`src/rtl/fsm_scan.sv`:
```
// "Three consecutive ones" Moore detector whose 2-bit state register is also
// a two-flop scan chain: scan_in -> state[0] -> state[1] -> scan_out.
module fsm_scan (
  input  logic       clk,
  input  logic       reset,
  input  logic       in,
  input  logic       scan_en,
  input  logic       scan_in,
  output logic       scan_out,
  output logic [1:0] state_out
);

  typedef enum logic [1:0] {
    S0 = 2'b00,
    S1 = 2'b01,
    S2 = 2'b10,
    S3 = 2'b11
  } state_t;

  state_t state, state_nxt;

  always_ff @(posedge clk or posedge reset) begin
    if (reset) state <= S0;
    else       state <= state_nxt;
  end

  // Scan shift takes priority over the functional transition; in is ignored then.
  always_comb begin
    state_nxt = state;
    if (scan_en) begin
      state_nxt = state_t'({state[0], scan_in});
    end else if (!in) begin
      state_nxt = S0;
    end else begin
      case (state)
        S0:      state_nxt = S1;
        S1:      state_nxt = S2;
        S2:      state_nxt = S3;
        default: state_nxt = S3;
      endcase
    end
  end

  assign state_out = state;
  assign scan_out  = state[1];

endmodule

```
`config.mk`:
```
export PLATFORM = asap7
export DESIGN_NAME = fsm_scan
export DESIGN_NICKNAME = d
export VERILOG_FILES = /design/src/rtl/fsm_scan.sv
export SDC_FILE = /design/constraint.sdc
export NUM_CORES = 1
export LEC_CHECK = 0
export BUFFER_PORTS_ARGS = -buffer_cell BUFx4_ASAP7_75t_R
export CORE_AREA = 3 3 7.1 7.3
export CORNER = WC
export DETAILED_ROUTE_END_ITERATION = 8
export DIE_AREA = 0 0 10.1 10.3
export SLEW_MARGIN = 0
export SYNTH_ARGS = -nofsm -noshare
export SYNTH_HDL_FRONTEND = slang
export SYNTH_SLANG_ARGS = --single-unit
export TNS_END_PERCENT = 1
```
`constraint.sdc`:
```
# times in ps, capacitances in fF
create_clock -name clk -period 320 [get_ports clk]
set_input_delay 48 -clock clk [delete_from_list [all_inputs] [get_ports clk]]
set_output_delay 48 -clock clk [all_outputs]
set_load 0.5 [all_outputs]
```
==> flow_metrics.env, run 1 <==
export IMPL_status="finished clean"
export IMPL_slew_headroom_pct=85.20
export IMPL_max_cap_viol_count=0
export IMPL_synth_area_per_cell_um2=0.1239
export IMPL_finalHoldViolCount=0
export IMPL_min_path_type="input port to asynchronous set/reset pin"
export IMPL_antenna_diode_count=0
export IMPL_dpl_hpwl_um=44.80
export IMPL_setup_violations_final=0
export IMPL_postLayoutCellArea_um2=3.266
export IMPL_nNetsFinal=29
export IMPL_register_area_um2=0.7582
export IMPL_cts_resized_gates=0
export IMPL_synth_adder_area_share_pct=0
export IMPL_yosysMostFrequentCell="INVx1"
export IMPL_ys_seq_elements=2
export IMPL_fin_crit_ps=251.3
export IMPL_synth_top_area_share_pct=50.98
export IMPL_synth_distinct_cells=9
export IMPL_post_route_util_pct=19.91
export IMPL_grt_pass1_vias=146
export IMPL_synth_largest_area_cell="DFFASRHQNx1"
export IMPL_required_ps=272
export IMPL_finalPower_w=0.00002101
export IMPL_yosys_top_cells_area="DFFASRHQNx1 51%, INVx1 8.8%, OA211x2 7.8%"
export IMPL_end_kind="primary output"
export IMPL_grt_pass1_wl_um=69
export IMPL_arrival_ps=203
export IMPL_synth_compound_area_share_pct=27.45
export IMPL_finClkSkew_ps=1.565
export IMPL_critPathMaxStageDelay_ps=91
export IMPL_start_kind="flip-flop"
export IMPL_start_util_pct=9.066
export IMPL_place_gp_congestion=0.4405
export IMPL_synth_area_um2=1.487
export IMPL_crit_buf_inv=2
export IMPL_ys_seq_area_share_pct=50.98
export IMPL_rsz0062_at_grt="no"
export IMPL_die_h_um=10.30
export IMPL_cts_max_path_buffers=2
export IMPL_postCtsSetupBuffers=0
export IMPL_async_reset_ff_share_pct=100.0
export IMPL_synth_top_flop_cell="DFFASRHQNx1"
export IMPL_io_buffers=7
export IMPL_clock_latency_ps=47
export IMPL_drt_wl_total_um=50
export IMPL_synthCells=12
export IMPL_largest_reg_flops=2
export IMPL_antenna_left=0
export IMPL_cts_clk_slew_worst_paths_ps=11
export IMPL_coreArea_um2=16.40
export IMPL_slew_violations=0
export IMPL_multiInputGateArea_um2=0.4082
export IMPL_yosys_warnings=1
export IMPL_yosys_area_share_simple_pct=0
export IMPL_placed_cell_area_um2=3.047
export IMPL_cpMaxStageDelayCell="DFFASRHQNx1"
export IMPL_cts_htree_levels=1
export IMPL_drt_initial_drc_count=0
export IMPL_fin_setup_tns_ps=0
export IMPL_fmax_mhz=3980
export IMPL_wl_per_cell_um=0.9615
export IMPL_path_delay_family="flip-flops"
export IMPL_clock_sinks=2
export IMPL_fin_crit_sh_pct=78.52
export IMPL_cp_max_fo=2
export IMPL_synth_xor_area_share_pct=0
export IMPL_dieArea_um2=104.0
export IMPL_p_leak_nw=27.47
export IMPL_pin_count=8
export IMPL_track_usage_pct=0.7112
export IMPL_syn_to_final_growth_pct=119.6
export IMPL_path_class="flip-flop to primary output"
export IMPL_die_x_um=10.10
export IMPL_num_vias=134
export IMPL_tightest_slew_ps=47.36
export IMPL_grt_overflow_total=0
export IMPL_cts_hold_buf=0
export IMPL_grt_max_degree=5
export IMPL_viasPerCell=2.577
export IMPL_numCtsBuffers=3
export IMPL_synth_commonest_cells="3 x INVx1, 2 x DFFASRHQNx1"
export IMPL_num_rows=15
export IMPL_drive_gt1_share_pct=63.64
export IMPL_cp_cell_sequence="INVx1, BUFx4"
export IMPL_post_route_drc_count=0
export IMPL_drt_pass1_iter_count=1
export IMPL_power_density_mw_per_mm2=6432
export IMPL_clock_tree_root_cell="BUFx2"
export IMPL_fillerInstances=83
export IMPL_synth_comb_area_leader="compound AO/OA/AOI/OAI gates"
export IMPL_irDropWorstVdd_uv=1107
export IMPL_cts_tree="done"
-- power breakdown --
group	internal, W	switching [W]
combinational	0.00000337	0.00000164
sequential	0.00000531	0.000000384
clock	0.00000728	0.00000300
-- worst reg2reg max path: stages (launching register included) --
cell and delay (ps):
DFFASRHQNx1 94, INVx3 22, OA211x2 40, AO21x2 23
-- per-layer routing --
| metal | wire, µm | GRT usage, % | vias to the layer above | part of all wire [%] |
|---|---|---|---|---|
| M7 | 0 | 0 | - | 0 |
| M6 | 0 | 0 | 0 | 0 |
| M5 | 4 | 1.368 | 0 | 8.0 |
| M4 | 19 | 1.100 | 3 | 38 |
| M3 | 10 | 0.4823 | 17 | 20 |
| M2 | 15 | 0.9042 | 61 | 30 |
| M1 | - | - | 53 | - |
-- worst paths after layout --
| kind | from | endpoint | slack (ps) | cells after the start |
|---|---|---|---|---|
| max | state_out[0] | state_out[0] | 69 | 2 |
| min | reset | state_out[1] | 17 | 2 |
| max reg2reg | state_out[1] | state_out[0] | 109 | 3 |
| min reg2reg | state_out[0] | state_out[1] | 130 | 3 |
| max in group asynchronous | reset | state_out[0] | 288 | 2 |
| min in group clk | in | state_out[1] | 50 | 2 |
-- layout make-up --
type                            instances  share of cell area (%)
Tap cell                               30                   26.79
Sequential cell                         2                   23.21
Multi-Input combinational cell          4                   12.50
Timing Repair Buffer                    7                   21.88
Inverter                                4                   6.250
Clock buffer                            3                   6.696
Tie cell                                2                   2.679
-- logic make-up after synthesis --
family / after synthesis
AOI/OAI and AO/OA: 4
DFF: 2
other: 1
buffers and inverters: 5
-- metrics by stage --
stage / hold slack (ps) / setup WS, ps / std cells
2_1_floorplan: 28.84 / 115.0 / 13
3_3_place_gp: 68.20 / 111.5 / 49
3_5_place_dp: 68.06 / 110.2 / 49
4_1_cts: 16.43 / 66.83 / 52
5_1_grt: 16.76 / 61.63 / 52
6_report: 17.20 / 68.75 / 52
-- layout by cell type, fill, tap and decap left out --
cell type    n
AO21x1       1
TIEHIx1      2
DFFASRHQNx1  2
OA211x2      1
INVx1        3
BUFx4        7
BUFx2        3
INVx3        1
OA21x2       1
AO21x2       1
No activity file was read; power rests on OpenSTA's default activity.
==> inputs of run 2 (changes only) <==
Clock period 320 ps to 225 ps, I/O delays scaled along.
==> run 2 against run 1 <==
The flow now finishes with violations (setup timing). Register-to-register slack lost 110 ps. Sequential power grew 42%. Utilization grew 1.1 points. Routed wire length grew 4.0%. Hold slack lost 14 ps. Clock skew is essentially flat. Global-route usage is essentially flat. Largest cell class is now buffers. Largest power group unchanged. Highest routed layer unchanged.
==> flow_metrics.env, run 2 (synthesis results as in run 1) <==
export IMPL_drive_gt1_share_pct=65.22
export IMPL_post_route_util_pct=20.98
export IMPL_placed_cell_area_um2=3.047
export IMPL_dp_slack_ps=14.56
export IMPL_multiInputGateArea_um2=0.4082
export IMPL_track_usage_pct=0.7441
export IMPL_cts_htree_levels=1
export IMPL_finClkSkew_ps=1.570
export IMPL_slew_violations=0
export IMPL_fmax_mhz=4317
export IMPL_clock_sinks=2
export IMPL_start_kind="flip-flop"
export IMPL_grt_overflow_total=0
export IMPL_setup_violations_final=3
export IMPL_syn_to_final_growth_pct=131.4
export IMPL_cts_tree="done"
export IMPL_register_area_um2=0.7582
export IMPL_status="finished with violations"
export IMPL_drt_pass1_iter_count=1
export IMPL_viasPerCell=2.547
export IMPL_arrival_ps=198
export IMPL_p_int_w=0.00002364
export IMPL_switching_share_pct=24.35
export IMPL_finalPower_w=0.00003129
export IMPL_antenna_left=0
export IMPL_seqPwrFrac_pct=25.9
export IMPL_drt_wl_total_um=52
export IMPL_antenna_diode_count=0
export IMPL_grt_pass1_vias=152
export IMPL_die_x_um=10.10
export IMPL_slew_headroom_pct=85.22
export IMPL_required_ps=191
export IMPL_grt_pass1_wl_um=75
export IMPL_mostFrequentLayoutCells="4 x BUFx2, 4 x BUFx4, 3 x INVx1"
export IMPL_dieArea_um2=104.0
export IMPL_start_util_pct=9.066
export IMPL_cts_max_path_buffers=2
export IMPL_cts_clk_slew_worst_paths_ps=11
export IMPL_finalHoldViolCount=0
export IMPL_setup_ws_ps=-6.619
export IMPL_io_buffers=7
export IMPL_wl_per_cell_um=0.9811
export IMPL_max_cap_viol_count=0
export IMPL_num_rows=15
export IMPL_path_class="flip-flop to primary output"
export IMPL_irDropWorstVdd_uv=1738
export IMPL_dpl_hpwl_um=45
export IMPL_end_kind="primary output"
export IMPL_fillerInstances=80
export IMPL_fin_crit_ps=231.6
export IMPL_pin_count=8
export IMPL_coreArea_um2=16.40
export IMPL_largest_reg_flops=2
export IMPL_num_vias=135
export IMPL_violations="setup timing"
export IMPL_clock_latency_ps=48
export IMPL_postLayoutCellArea_um2=3.441
export IMPL_reg2regPathDepth=3
export IMPL_switchingPower_w=0.000007617
export IMPL_numCtsBuffers=3
export IMPL_place_gp_congestion=0.4411
export IMPL_r2r_end="state_out[0]"
export IMPL_p_leak_nw=31.17
export IMPL_power_density_mw_per_mm2=9093
export IMPL_fin_crit_sh_pct=102.9
export IMPL_min_path_type="input port to asynchronous set/reset pin"
export IMPL_clkPwrFrac_pct=46.7
export IMPL_cp_max_fo=2
export IMPL_nNetsFinal=30
export IMPL_rsz0062_at_grt="yes"
export IMPL_r2r_slack_ps=1
export IMPL_drt_initial_drc_count=0
export IMPL_clock_tree_root_cell="BUFx2"
export IMPL_fin_setup_tns_ps=-14.34
export IMPL_endpoint="state_out[0]"
export IMPL_post_route_drc_count=0
export IMPL_power_share_combinational_pct=27.4
export IMPL_die_h_um=10.30
export IMPL_tightest_slew_ps=47.29
export IMPL_reg2reg_from="state_out[0]"
export IMPL_cp_startpoint="state_out[0]"
export IMPL_grt_max_degree=5
[run 2: worst min path at each step]
| stage | slack (ps) | end | cells past startpoint |
|---|---|---|---|
| floorplan | 15 | state_out[0] | 1 |
| global placement | 54 | state_out[0] | 2 |
| detailed placement | 54 | state_out[0] | 2 |
| CTS | 2 | state_out[1] | 2 |
| global route | 2 | state_out[1] | 2 |
| finish | 3 | state_out[1] | 2 |
[run 2: area by class of cell]
cell class              instances  share of cell area, %
multi-input cells               4                  11.86
well taps                      30                  25.42
clock buffers                   3                  6.356
flip-flops and latches          2                  22.03
repair buffers                  8                  25.85
tie cells                       2                  2.542
inverters                       4                  5.932
[run 2: metal layers]
| layer | wire, µm | GRT usage (%) | vias to the layer above |
|---|---|---|---|
| M7 | 0 | 0 | - |
| M5 | 4 | 1.368 | 0 |
| M1 | - | - | 55 |
| M6 | 0 | 0 | 0 |
| M3 | 11 | 0.4255 | 10 |
| M4 | 18 | 1.061 | 3 |
| M2 | 18 | 1.172 | 67 |
[run 2: repair_timing]
item | CTS | global route
setup buffers | 1 | 0
pin swaps | 0 | 0
gates resized for setup | 5 | 0
hold buffers | 0 | 0
endpoints found under the setup margin | 3 | 4
[run 2: through the flow]
stage                     cells  hold WS, ps
after global placement       49        53.88
after floorplan              13        14.59
final                        53        2.896
after CTS                    53        2.157
after detailed placement     49        53.77
after global routing         53        2.479
[run 2: power groups by stage]
stage / registers (W) / clock network, W / logic, W
floorplan: 0.00000811 / 0 / 0.00000344
global placement: 0.00000817 / 0 / 0.00000726
detailed placement: 0.00000819 / 0 / 0.00000732
CTS: 0.00000810 / 0.0000151 / 0.00000869
global route: 0.00000814 / 0.0000158 / 0.00000911
finish: 0.00000809 / 0.0000146 / 0.00000857
[run 2: critical path: stages, from the launching register on]
cell and delay (ps):
DFFASRHQNx1 91, INVx1 29, BUFx4f 30
==> inputs of run 3 (changes only) <==
Settings changed: ABC_AREA from default to 1.
==> run 3 against run 2 <==
Combinational power grew 18%. Design area increased by 13%. Highest routed layer unchanged. Sequential cell count unchanged. Critical path depth unchanged. The flow still finishes with violations (setup timing). Sequential share of layout area fell by 2.5 points. Critical path type unchanged. Register-to-register slack lost 7 ps. Clock power about the same. Global-route usage is essentially flat. Utilization increased by 2.7 points. Via count grew 15%. Clock skew decreased by 0.30 ps.
==> flow_metrics.env, run 3 <==
export IMPL_synth_top_flop_cell="DFFASRHQNx1"
export IMPL_cp_max_fo=3
export IMPL_power_density_mw_per_mm2=8516
export IMPL_synth_area_per_cell_um2=0.1235
export IMPL_p_leak_nw=35.40
export IMPL_slew_headroom_pct=80.97
export IMPL_dpl_hpwl_um=46.20
export IMPL_synth_distinct_cells=11
export IMPL_post_route_drc_count=0
export IMPL_cts_htree_levels=1
export IMPL_drt_initial_drc_count=0
export IMPL_ys_seq_elements=2
export IMPL_start_util_pct=11.29
export IMPL_rsz0062_at_grt="yes"
export IMPL_grt_pass1_vias=150
export IMPL_path_class="flip-flop to primary output"
export IMPL_critPathMaxStageDelay_ps=105
export IMPL_fillerInstances=88
export IMPL_clock_sinks=2
export IMPL_min_path_type="input port to asynchronous set/reset pin"
export IMPL_ys_seq_area_share_pct=40.94
export IMPL_placed_cell_area_um2=3.412
export IMPL_antenna_left=0
export IMPL_postLayoutCellArea_um2=3.878
export IMPL_setup_violations_final=4
export IMPL_fin_crit_ps=231.7
export IMPL_violations="setup timing"
export IMPL_yosys_warnings=1
export IMPL_final_common_cell="BUFx2"
export IMPL_place_gp_congestion=0.4303
export IMPL_drt_pass1_iter_count=1
export IMPL_drive_gt1_share_pct=55.56
export IMPL_dp_cells=52
export IMPL_num_rows=15
export IMPL_dp_slack_ps=22.70
export IMPL_register_area_um2=0.7582
export IMPL_io_buffers=7
export IMPL_track_usage_pct=0.6978
export IMPL_pin_count=8
export IMPL_die_x_um=10.10
export IMPL_die_h_um=10.30
export IMPL_required_ps=191
export IMPL_grt_max_degree=5
export IMPL_grt_overflow_total=0
export IMPL_yosys_top_cells_area="DFFASRHQNx1 41%, NAND2x1 14%, NOR2x2 7.9%"
export IMPL_synth_top_area_share_pct=40.94
export IMPL_nNetsFinal=34
export IMPL_synth_commonest_cells="3 x NAND2x1, 2 x DFFASRHQNx1, 2 x INVx1"
export IMPL_irDropWorstVdd_uv=862.4
export IMPL_num_vias=155
export IMPL_tightest_slew_ps=60.90
export IMPL_arrival_ps=198
export IMPL_clock_tree_root_cell="BUFx2"
export IMPL_yosysMostFrequentCell="NAND2x1"
export IMPL_viasPerCell=2.719
export IMPL_grt_pass1_wl_um=70
export IMPL_cts_tree="done"
export IMPL_status="finished with violations"
export IMPL_finalHoldViolCount=0
export IMPL_finalPower_w=0.00003303
export IMPL_start_kind="flip-flop"
export IMPL_async_reset_ff_share_pct=100.0
export IMPL_r2r_slack_ps=-6
export IMPL_synthCells=15
export IMPL_fmax_mhz=4317
export IMPL_instances_no_fill=57
export IMPL_antenna_diode_count=0
export IMPL_cp_cell_sequence="INVx5, BUFx6f"
export IMPL_clock_latency_ps=48
export IMPL_mostFrequentLayoutCells="5 x BUFx2, 4 x BUFx4, 3 x NAND2x1"
export IMPL_synth_largest_area_cell="DFFASRHQNx1"
export IMPL_fin_setup_tns_ps=-23.72
export IMPL_end_kind="primary output"
export IMPL_synth_area_um2=1.852
export IMPL_syn_to_final_growth_pct=109.4
export IMPL_setup_ws_ps=-6.661
export IMPL_finClkSkew_ps=1.275
export IMPL_dieArea_um2=104.0
export IMPL_multiInputGateArea_um2=0.7290
export IMPL_wl_per_cell_um=0.8421
export IMPL_cts_clk_slew_worst_paths_ps=11
export IMPL_slew_violations=0
export IMPL_drt_wl_total_um=48
export IMPL_cts_max_path_buffers=2
export IMPL_max_cap_viol_count=0
export IMPL_cpMaxStageDelayCell="DFFASRHQNx1"
export IMPL_coreArea_um2=16.40
export IMPL_fin_crit_sh_pct=103.0
export IMPL_numCtsBuffers=3
export IMPL_largest_reg_flops=2
-- run 3: metrics by stage --
step                hold slack (ps)  utilization [%]
floorplan                     14.59                -
CTS                           2.442            22.58
global route                  1.717            23.64
finish                        2.780            23.64
detailed placement            53.90            20.80
global placement              53.69            20.80
-- run 3: repair_timing --
| item | in CTS | in global routing |
|---|---|---|
| setup buffers | 1 | 1 |
| gates resized for setup | 0 | 5 |
| hold buffers | 0 | 0 |
| endpoints found under the setup margin | 3 | 3 |
-- run 3: where the power goes --
group / switching (W) / internal [W]
sequential: 0.000000715 / 0.00000756
combinational: 0.00000415 / 0.00000590
clock: 0.00000433 / 0.0000103
total: 0.00000919 / 0.0000238
-- run 3: path summary, 6_finish.rpt --
path,from,to,depth (start not counted)
worst max register to register,state_out[1],state_out[1],4
worst min-delay path,reset,state_out[0],2
max in group asynchronous,reset,state_out[1],2
worst min register to register,state_out[0],state_out[1],2
worst max-delay path,state_out[1],scan_out,2
min in group clk,scan_in,state_out[0],3
-- run 3: routing by layer --
layer / global-route usage, % / up-vias / wire length (µm) / part of all wire, %
M1: - / 63 / - / -
M2: 0.8696 / 71 / 16 / 33
M6: 0 / 0 / 0 / 0
M4: 1.532 / 6 / 12 / 25
M3: 0.6525 / 15 / 14 / 29
M7: 0 / - / 0 / 0
M5: 0.6839 / 0 / 5 / 10
-- run 3: area by class of cell --
class                      instances  area share [%]
inverter                           4           6.391
timing repair buffer               9           24.81
sequential                         2           19.55
multi-input combinational          7           18.80
tie                                2           2.256
tap                               30           22.56
clock buffer                       3           5.639
-- run 3: critical path: cells and delay by family, from the launching register on --
family                 cells  cell delay, ps
flip-flops                 1             105
buffers and inverters      2              45
-- run 3: cell families after synthesis --
group | Yosys count | synth area share, %
flops | 2 | 40.94
buf+inv | 5 | 17.32
other cells | 1 | 2.362
compound gates | 2 | 12.60
simple gates | 5 | 26.77
